$ cat src/rtl/dcache_controller.sv
// Direct-mapped, write-back, write-allocate L1 data-cache controller (tags, hit/miss, refill/write-back sequencing).
// Optional DCACHE_STATS_EN adds hit_cnt_o / miss_cnt_o access counters.

`ifndef L1_INDEX_SIZE
`define L1_INDEX_SIZE 4
`endif
`ifndef L1_INDEX_MASK
`define L1_INDEX_MASK ((1 << `L1_INDEX_SIZE) - 1)
`endif
`ifndef DM_UNIT_MASK
`define DM_UNIT_MASK 255
`endif

module dcache_controller #(
    parameter int ADDR_W = 32
) (
    input  logic                      clk_i,
    input  logic                      rst_n_i,
    input  logic                      cpu_req_i,
    input  logic                      cpu_we_i,
    input  logic [ADDR_W-1:0]         cpu_addr_i,
    input  logic [31:0]               cpu_wdata_i,
    output logic [31:0]               cpu_rdata_o,
    output logic                      cpu_stall_o,
    output logic [`L1_INDEX_SIZE-1:0] sram_addr_o,
    output logic                      sram_enable_o,
    output logic                      sram_write_o,
    output logic [255:0]              sram_data_o,
    input  logic [255:0]              sram_data_i,
    output logic                      mem_enable_o,
    output logic                      mem_write_o,
    output logic [ADDR_W-1:0]         mem_addr_o,
    output logic [255:0]              mem_data_o,
    input  logic [255:0]              mem_data_i,
    input  logic                      mem_ack_i
`ifdef DCACHE_STATS_EN
    ,
    output logic [31:0]               hit_cnt_o,
    output logic [31:0]               miss_cnt_o
`endif
);

    localparam int IDX_W  = `L1_INDEX_SIZE;
    localparam int SETS   = `L1_INDEX_MASK + 1;
    localparam int LINE_W = `DM_UNIT_MASK + 1;
    localparam int TAG_W  = ADDR_W - 5 - IDX_W;

    typedef enum logic [1:0] {
        S_IDLE,
        S_WB,
        S_FILL,
        S_UPDATE
    } state_e;

    state_e state_q, state_d;

    logic [SETS-1:0]   valid_q;
    logic [SETS-1:0]   dirty_q;
    logic [TAG_W-1:0]  tag_q [SETS];
    logic [LINE_W-1:0] victim_q;
    logic [LINE_W-1:0] fill_q;

    logic [IDX_W-1:0] idx;
    logic [TAG_W-1:0] req_tag;
    logic [2:0]       word_sel;
    logic             hit;
    logic             victim_dirty;
    logic             unused_addr_bits;

    assign idx              = cpu_addr_i[5 +: IDX_W];
    assign req_tag          = cpu_addr_i[ADDR_W-1 -: TAG_W];
    assign word_sel         = cpu_addr_i[4:2];
    assign hit              = valid_q[idx] && (tag_q[idx] == req_tag);
    assign victim_dirty     = valid_q[idx] && dirty_q[idx];
    assign unused_addr_bits = ^cpu_addr_i[1:0];

    function automatic logic [LINE_W-1:0] merge_word(input logic [LINE_W-1:0] line,
                                                     input logic [2:0]        sel,
                                                     input logic [31:0]       data);
        logic [LINE_W-1:0] res;
        res              = line;
        res[sel*32 +: 32] = data;
        return res;
    endfunction

    // Outputs are gated by rst_n_i so that everything reads zero for the whole reset window,
    // even while the CPU keeps presenting a request.
    always_comb begin
        state_d       = state_q;
        cpu_rdata_o   = '0;
        cpu_stall_o   = 1'b0;
        sram_addr_o   = '0;
        sram_enable_o = 1'b0;
        sram_write_o  = 1'b0;
        sram_data_o   = '0;
        mem_enable_o  = 1'b0;
        mem_write_o   = 1'b0;
        mem_addr_o    = '0;
        mem_data_o    = '0;
        if (rst_n_i) begin
            case (state_q)
                S_IDLE: begin
                    if (cpu_req_i) begin
                        sram_enable_o = 1'b1;
                        sram_addr_o   = idx;
                        if (hit) begin
                            if (cpu_we_i) begin
                                sram_write_o = 1'b1;
                                sram_data_o  = merge_word(sram_data_i, word_sel, cpu_wdata_i);
                            end else begin
                                cpu_rdata_o = sram_data_i[word_sel*32 +: 32];
                            end
                        end else begin
                            cpu_stall_o = 1'b1;
                            state_d     = victim_dirty ? S_WB : S_FILL;
                        end
                    end
                end
                S_WB: begin
                    cpu_stall_o  = 1'b1;
                    mem_enable_o = 1'b1;
                    mem_write_o  = 1'b1;
                    mem_addr_o   = {tag_q[idx], idx, 5'b0};
                    mem_data_o   = victim_q;
                    if (mem_ack_i) state_d = S_FILL;
                end
                S_FILL: begin
                    cpu_stall_o  = 1'b1;
                    mem_enable_o = 1'b1;
                    mem_addr_o   = {req_tag, idx, 5'b0};
                    if (mem_ack_i) state_d = S_UPDATE;
                end
                S_UPDATE: begin
                    cpu_stall_o   = 1'b1;
                    sram_enable_o = 1'b1;
                    sram_write_o  = 1'b1;
                    sram_addr_o   = idx;
                    sram_data_o   = cpu_we_i ? merge_word(fill_q, word_sel, cpu_wdata_i) : fill_q;
                    state_d       = S_IDLE;
                end
                default: state_d = S_IDLE;
            endcase
        end
    end

    always_ff @(posedge clk_i or negedge rst_n_i) begin
        if (!rst_n_i) begin
            state_q  <= S_IDLE;
            valid_q  <= '0;
            dirty_q  <= '0;
            victim_q <= '0;
            fill_q   <= '0;
            for (int i = 0; i < SETS; i++) tag_q[i] <= '0;
        end else begin
            state_q <= state_d;
            case (state_q)
                S_IDLE: begin
                    if (cpu_req_i) begin
                        if (hit) begin
                            if (cpu_we_i) dirty_q[idx] <= 1'b1;
                        end else if (victim_dirty) begin
                            // The victim is read out during the miss cycle, before the refill overwrites it.
                            victim_q <= sram_data_i;
                        end
                    end
                end
                S_FILL: begin
                    if (mem_ack_i) fill_q <= mem_data_i;
                end
                S_UPDATE: begin
                    tag_q[idx]   <= req_tag;
                    valid_q[idx] <= 1'b1;
                    dirty_q[idx] <= cpu_we_i;
                end
                default: ;
            endcase
        end
    end

`ifdef DCACHE_STATS_EN
    // retry_q marks the guaranteed hit that follows UPDATE; that access was already counted as a miss.
    logic        retry_q;
    logic [31:0] hit_cnt_q;
    logic [31:0] miss_cnt_q;

    always_ff @(posedge clk_i or negedge rst_n_i) begin
        if (!rst_n_i) begin
            retry_q    <= 1'b0;
            hit_cnt_q  <= '0;
            miss_cnt_q <= '0;
        end else begin
            retry_q <= (state_q == S_UPDATE);
            if (state_q == S_IDLE && cpu_req_i) begin
                if (!hit) miss_cnt_q <= miss_cnt_q + 32'd1;
                else if (!retry_q) hit_cnt_q <= hit_cnt_q + 32'd1;
            end
        end
    end

    assign hit_cnt_o  = hit_cnt_q;
    assign miss_cnt_o = miss_cnt_q;
`endif

endmodule

$ cat config.mk
export PLATFORM = asap7
export DESIGN_NAME = dcache_controller
export DESIGN_NICKNAME = d
export VERILOG_FILES = /design/src/rtl/dcache_controller.sv
export SDC_FILE = /design/constraint.sdc
export NUM_CORES = 2
export LEC_CHECK = 0
export ABC_AREA = 0
export BUFFER_PORTS_ARGS = -buffer_cell BUFx2_ASAP7_75t_R
export CORE_UTILIZATION = 40
export CORNER = BC
export CTS_CLUSTER_SIZE = 12
export DETAILED_ROUTE_END_ITERATION = 6
export PLACE_DENSITY_LB_ADDON = 0.1
export SLEW_MARGIN = 20
export SYNTH_ARGS = -nofsm -noshare
export SYNTH_HDL_FRONTEND = slang
export SYNTH_SLANG_ARGS = --single-unit
$ cat constraint.sdc
# times in ps, capacitances in fF
create_clock -name clk_i -period 1203 [get_ports clk_i]
set_input_delay 240.6 -clock clk_i [delete_from_list [all_inputs] [get_ports clk_i]]
set_output_delay 240.6 -clock clk_i [all_outputs]
set_load 5 [all_outputs]
==> results.txt <==
routed via count - 73900
number of warnings printed during yosys synthesis - 1
HPWL after DPL - 27100 um
H-tree lvl count - 3
M3 WL post-DR - 15900 um
worst setup path class - in -> out
crit path time final - 1108 ps
ANT cells - 0
total of endpoints with negative setup slack in the final report - 0
biggest fanout along the worst timing path - 46
final global-route overflow total - 0
Routability Congestion - 0.661
crit path launch type - input port
slew of the pin with the lowest slew margin - 290 ps
Max stage delay cell, worst path - AND2x2_ASAP7_75t_R
synth unique cells - 47
number of storage elements in the synthesis netlist - 914
cell depth of the worst hold path - 1
ordered cell list for the critical path - BUFx2, INVx2, BUFx3, OA211x2, AO21x1, XNOR2x2, OA21x2, OR5x1, NOR3x1, AND5x1, BUFx3, AND2x2, BUFx3, AO21x1, BUFx2
vias per inst - 9.05
most frequent cells after synthesis - 1226 x AO21x1_ASAP7_75t_R, 914 x DFFASRHQNx1_ASAP7_75t_R, 764 x NOR2x1_ASAP7_75t_R, 539 x BUFx2_ASAP7_75t_R, 452 x AND3x1_ASAP7_75t_R
type of element capturing the critical path - output pin
final non-filler cell total - 8162
worst setup skew after layout - 10.5 ps
critical register-to-register path startpoint - tag_q[92]
Total Wirelength - 37200 um
power density cells - 6610 mW/mm2
Fin. Hold Viols - 0
cell taking the most area after synthesis - DFFASRHQNx1_ASAP7_75t_R
initial core utilization - 40.2%
antenna-violating nets left - 0
sum of buffers and inverters on the critical path - 6
M4 wirelength from detailed routing - 6970 um
Fmax achieved - 903 MHz
proportion of power drawn by combinational gates - 39.4%
number of slew-limit violations in the final report - 0
global-route wire length before repair - 48100 um
post-CTS setup repair buffer count - 0
clock tree from TritonCTS - built
Worst R2R Setup Slack - 637 ps
total placed cells including tap cells - 8059
Tcrit/Tclk final - 92.1%
fraction of final layout cells with drive strength greater than 1 - 29.6%
TritonCTS Buffers - 86
Die W - 47.0 um
capturing instance or port of the critical path - sram_data_o[195]
critical path depth in cells - 15
status - finished, final reports clean
number of global-route vias before repair - 58100
DRC violations left - 0
quantity of hold-fixing buffers added after cts - 0
Worst Reg2Reg Path Length in Cells - 13
number of sinks driven by the clock tree - 914
area taken by flip-flops and latches - 346 um2
Overall Global Routing Usage - 19.2%
Most Frequent Cell on Critical Path - BUFx3_ASAP7_75t_R
vertical die dimension - 47.0 um
fraction of the core area covered by cells at the end of the flow - 47.2%
worst vdd ir - 1940 uV
Critical Path RT - 962 ps
total leakage power - 498 nW
max cap viols - 0
drt first-iter violations - 2403
clock slew seen by the registers of the worst setup and hold paths - 9 ps
delay of the slowest cell on the worst path - 74 ps
router iterations before antenna repair - 6
number of standard-cell rows in the floorplan - 166
worst hold-check path type - reg -> reg
hold slack - 38.1 ps
most common flop cell mapped by yosys - DFFASRHQNx1_ASAP7_75t_R
combined area of the multi-input logic cells - 397 um2
DIE AREA - 0.00221 mm2
average cell area after synthesis - 0.133 um2
core area - 0.00201 mm2
fraction of the yosys area taken by sequential cells - 42.8%
internal power component - 4.09 mW
RSZ-0062 raised after global routing - false
placed standard-cell area - 908 um2
Top Family by Delay on Critical Path - buffers and inverters
switching part of the total - 34.8%
portion of synthesized cell area occupied by the leading cell type - 42.8%
routed wire length per instance - 4.55 um
sequential group share of total power - 37.8%
most frequent cell after synthesis - AO21x1_ASAP7_75t_R
Clock Latency Late Sink - 82 ps
cells resized by post-CTS repair - 0
sum of routed wire segments on M2 - 11400 um
maximum count of clock buffers along a single path - 3
Cells after Synth - 6097
net switching power figure - 2.18 mW
master cell of the clock root buffer - BUFx16f_ASAP7_75t_R
proportion of power drawn by the clock network - 22.8%
fillcell total - 10900
boundary pin count - 1166
combined area of all synthesized cells - 809 um2
final layout net count - 8322
Async SR Flop Fraction - 100%
Total Neg Setup Slack - 0 ps
Worst slew margin - 9.22%
port buffer count - 1158
main area contributors after synthesis - DFFASRHQNx1_ASAP7_75t_R 43%, AO21x1_ASAP7_75t_R 13%, NOR2x1_ASAP7_75t_R 8.3%
post-route standard cell area excluding fillers - 950 um2
synthesis-to-layout area growth - 17.4%
end of the worst register-to-register path - victim_q[19]
largest net degree at the start of global routing - 117
worst path arrival time - 867 ps
Worst setup startpoint - cpu_addr_i[6]
[sequential cells by signal, indices dropped and copies added, names as in the netlist]
register and cells:
victim_q 256, tag_q 368, valid_q 16, state_q 2
dirty_q 16, fill_q 256
[power groups by stage]
stage | sequential [mW] | combinational, mW | clock (mW)
after floorplan | 2.35 | 1.96 | 0
after global placement | 2.39 | 2.40 | 0
after detailed placement | 2.39 | 2.41 | 0
after CTS | 2.37 | 2.42 | 1.43
after global routing | 2.40 | 2.54 | 1.47
final | 2.37 | 2.47 | 1.43
[cells by family (layout without fill, tap and decap cells)]
group,after synthesis,in the layout,synth area share (%)
AOI/OAI and AO/OA,1936,1936,24.8
xor gates and xnor gates,15,15,0.297
buffers and inverters,1048,1780,8.19
and+or+nand+nor,2182,2182,23.9
other,2,919,0.0108
DFF,914,914,42.8
[layout make-up]
class / count / area share [%]
clock buffers: 88 / 3.94
clock inverters: 5 / 0.123
inverters: 428 / 1.98
multi-input cells: 4133 / 41.8
flip-flops and latches: 914 / 36.5
well taps: 416 / 1.28
tie cells: 919 / 4.23
repair buffers: 1259 / 10.2
[worst min-delay path by stage]
stage,start,to
final,valid_q[8],valid_q[8]
after floorplan,valid_q[4],valid_q[4]
after CTS,valid_q[8],valid_q[8]
after detailed placement,valid_q[8],valid_q[8]
after global placement,valid_q[8],valid_q[8]
after global routing,valid_q[8],valid_q[8]
[through the flow]
stage / power, mW / setup slack, ps
global placement: 4.79 / 144
CTS: 6.23 / 142
global route: 6.41 / 95.9
detailed placement: 4.81 / 141
finish: 6.28 / 95.4
floorplan: 4.31 / 393
[per-layer routing]
metal,GRT usage [%],part of all wire (%),vias to the layer above
M4,12.0,19,1494
M7,0.0624,0.057,-
M6,0.257,0.19,20
M3,34.7,43,8107
M1,-,-,23200
M5,8.39,7.6,73
M2,40.5,31,41000
[cells in the final DEF (no fill, tap or decap), types with 5 or more instances in the layout]
cell,Yosys,layout
AOI22x1_ASAP7_75t_R,6,6
BUFx6f_ASAP7_75t_R,11,22
AND2x2_ASAP7_75t_R,361,361
OR4x1_ASAP7_75t_R,25,25
AND3x1_ASAP7_75t_R,452,451
AOI211x1_ASAP7_75t_R,8,8
OA211x2_ASAP7_75t_R,286,286
NAND3x1_ASAP7_75t_R,6,6
XNOR2x2_ASAP7_75t_R,9,9
NOR2x1_ASAP7_75t_R,764,764
BUFx24_ASAP7_75t_R,0,79
OR2x2_ASAP7_75t_R,75,75
AO32x1_ASAP7_75t_R,6,6
NOR3x1_ASAP7_75t_R,10,10
INVx1_ASAP7_75t_R,426,423
BUFx3_ASAP7_75t_R,62,70
AOI21x1_ASAP7_75t_R,37,37
TIELOx1_ASAP7_75t_R,1,5
AO21x1_ASAP7_75t_R,1226,1226
DFFASRHQNx1_ASAP7_75t_R,914,914
AO22x1_ASAP7_75t_R,48,48
AO221x1_ASAP7_75t_R,96,96
BUFx2_ASAP7_75t_R,539,1156
AO222x2_ASAP7_75t_R,41,41
OAI21x1_ASAP7_75t_R,26,26
NAND2x1_ASAP7_75t_R,368,368
BUFx16f_ASAP7_75t_R,0,19
AO33x2_ASAP7_75t_R,22,22
AO221x2_ASAP7_75t_R,60,60
OA21x2_ASAP7_75t_R,50,50
AO211x2_ASAP7_75t_R,5,5
OR5x1_ASAP7_75t_R,14,14
OA33x2_ASAP7_75t_R,8,8
XOR2x2_ASAP7_75t_R,6,6
OR3x1_ASAP7_75t_R,66,66
AND4x1_ASAP7_75t_R,39,39
TIEHIx1_ASAP7_75t_R,1,914
No activity file was read; power rests on OpenSTA's default activity.
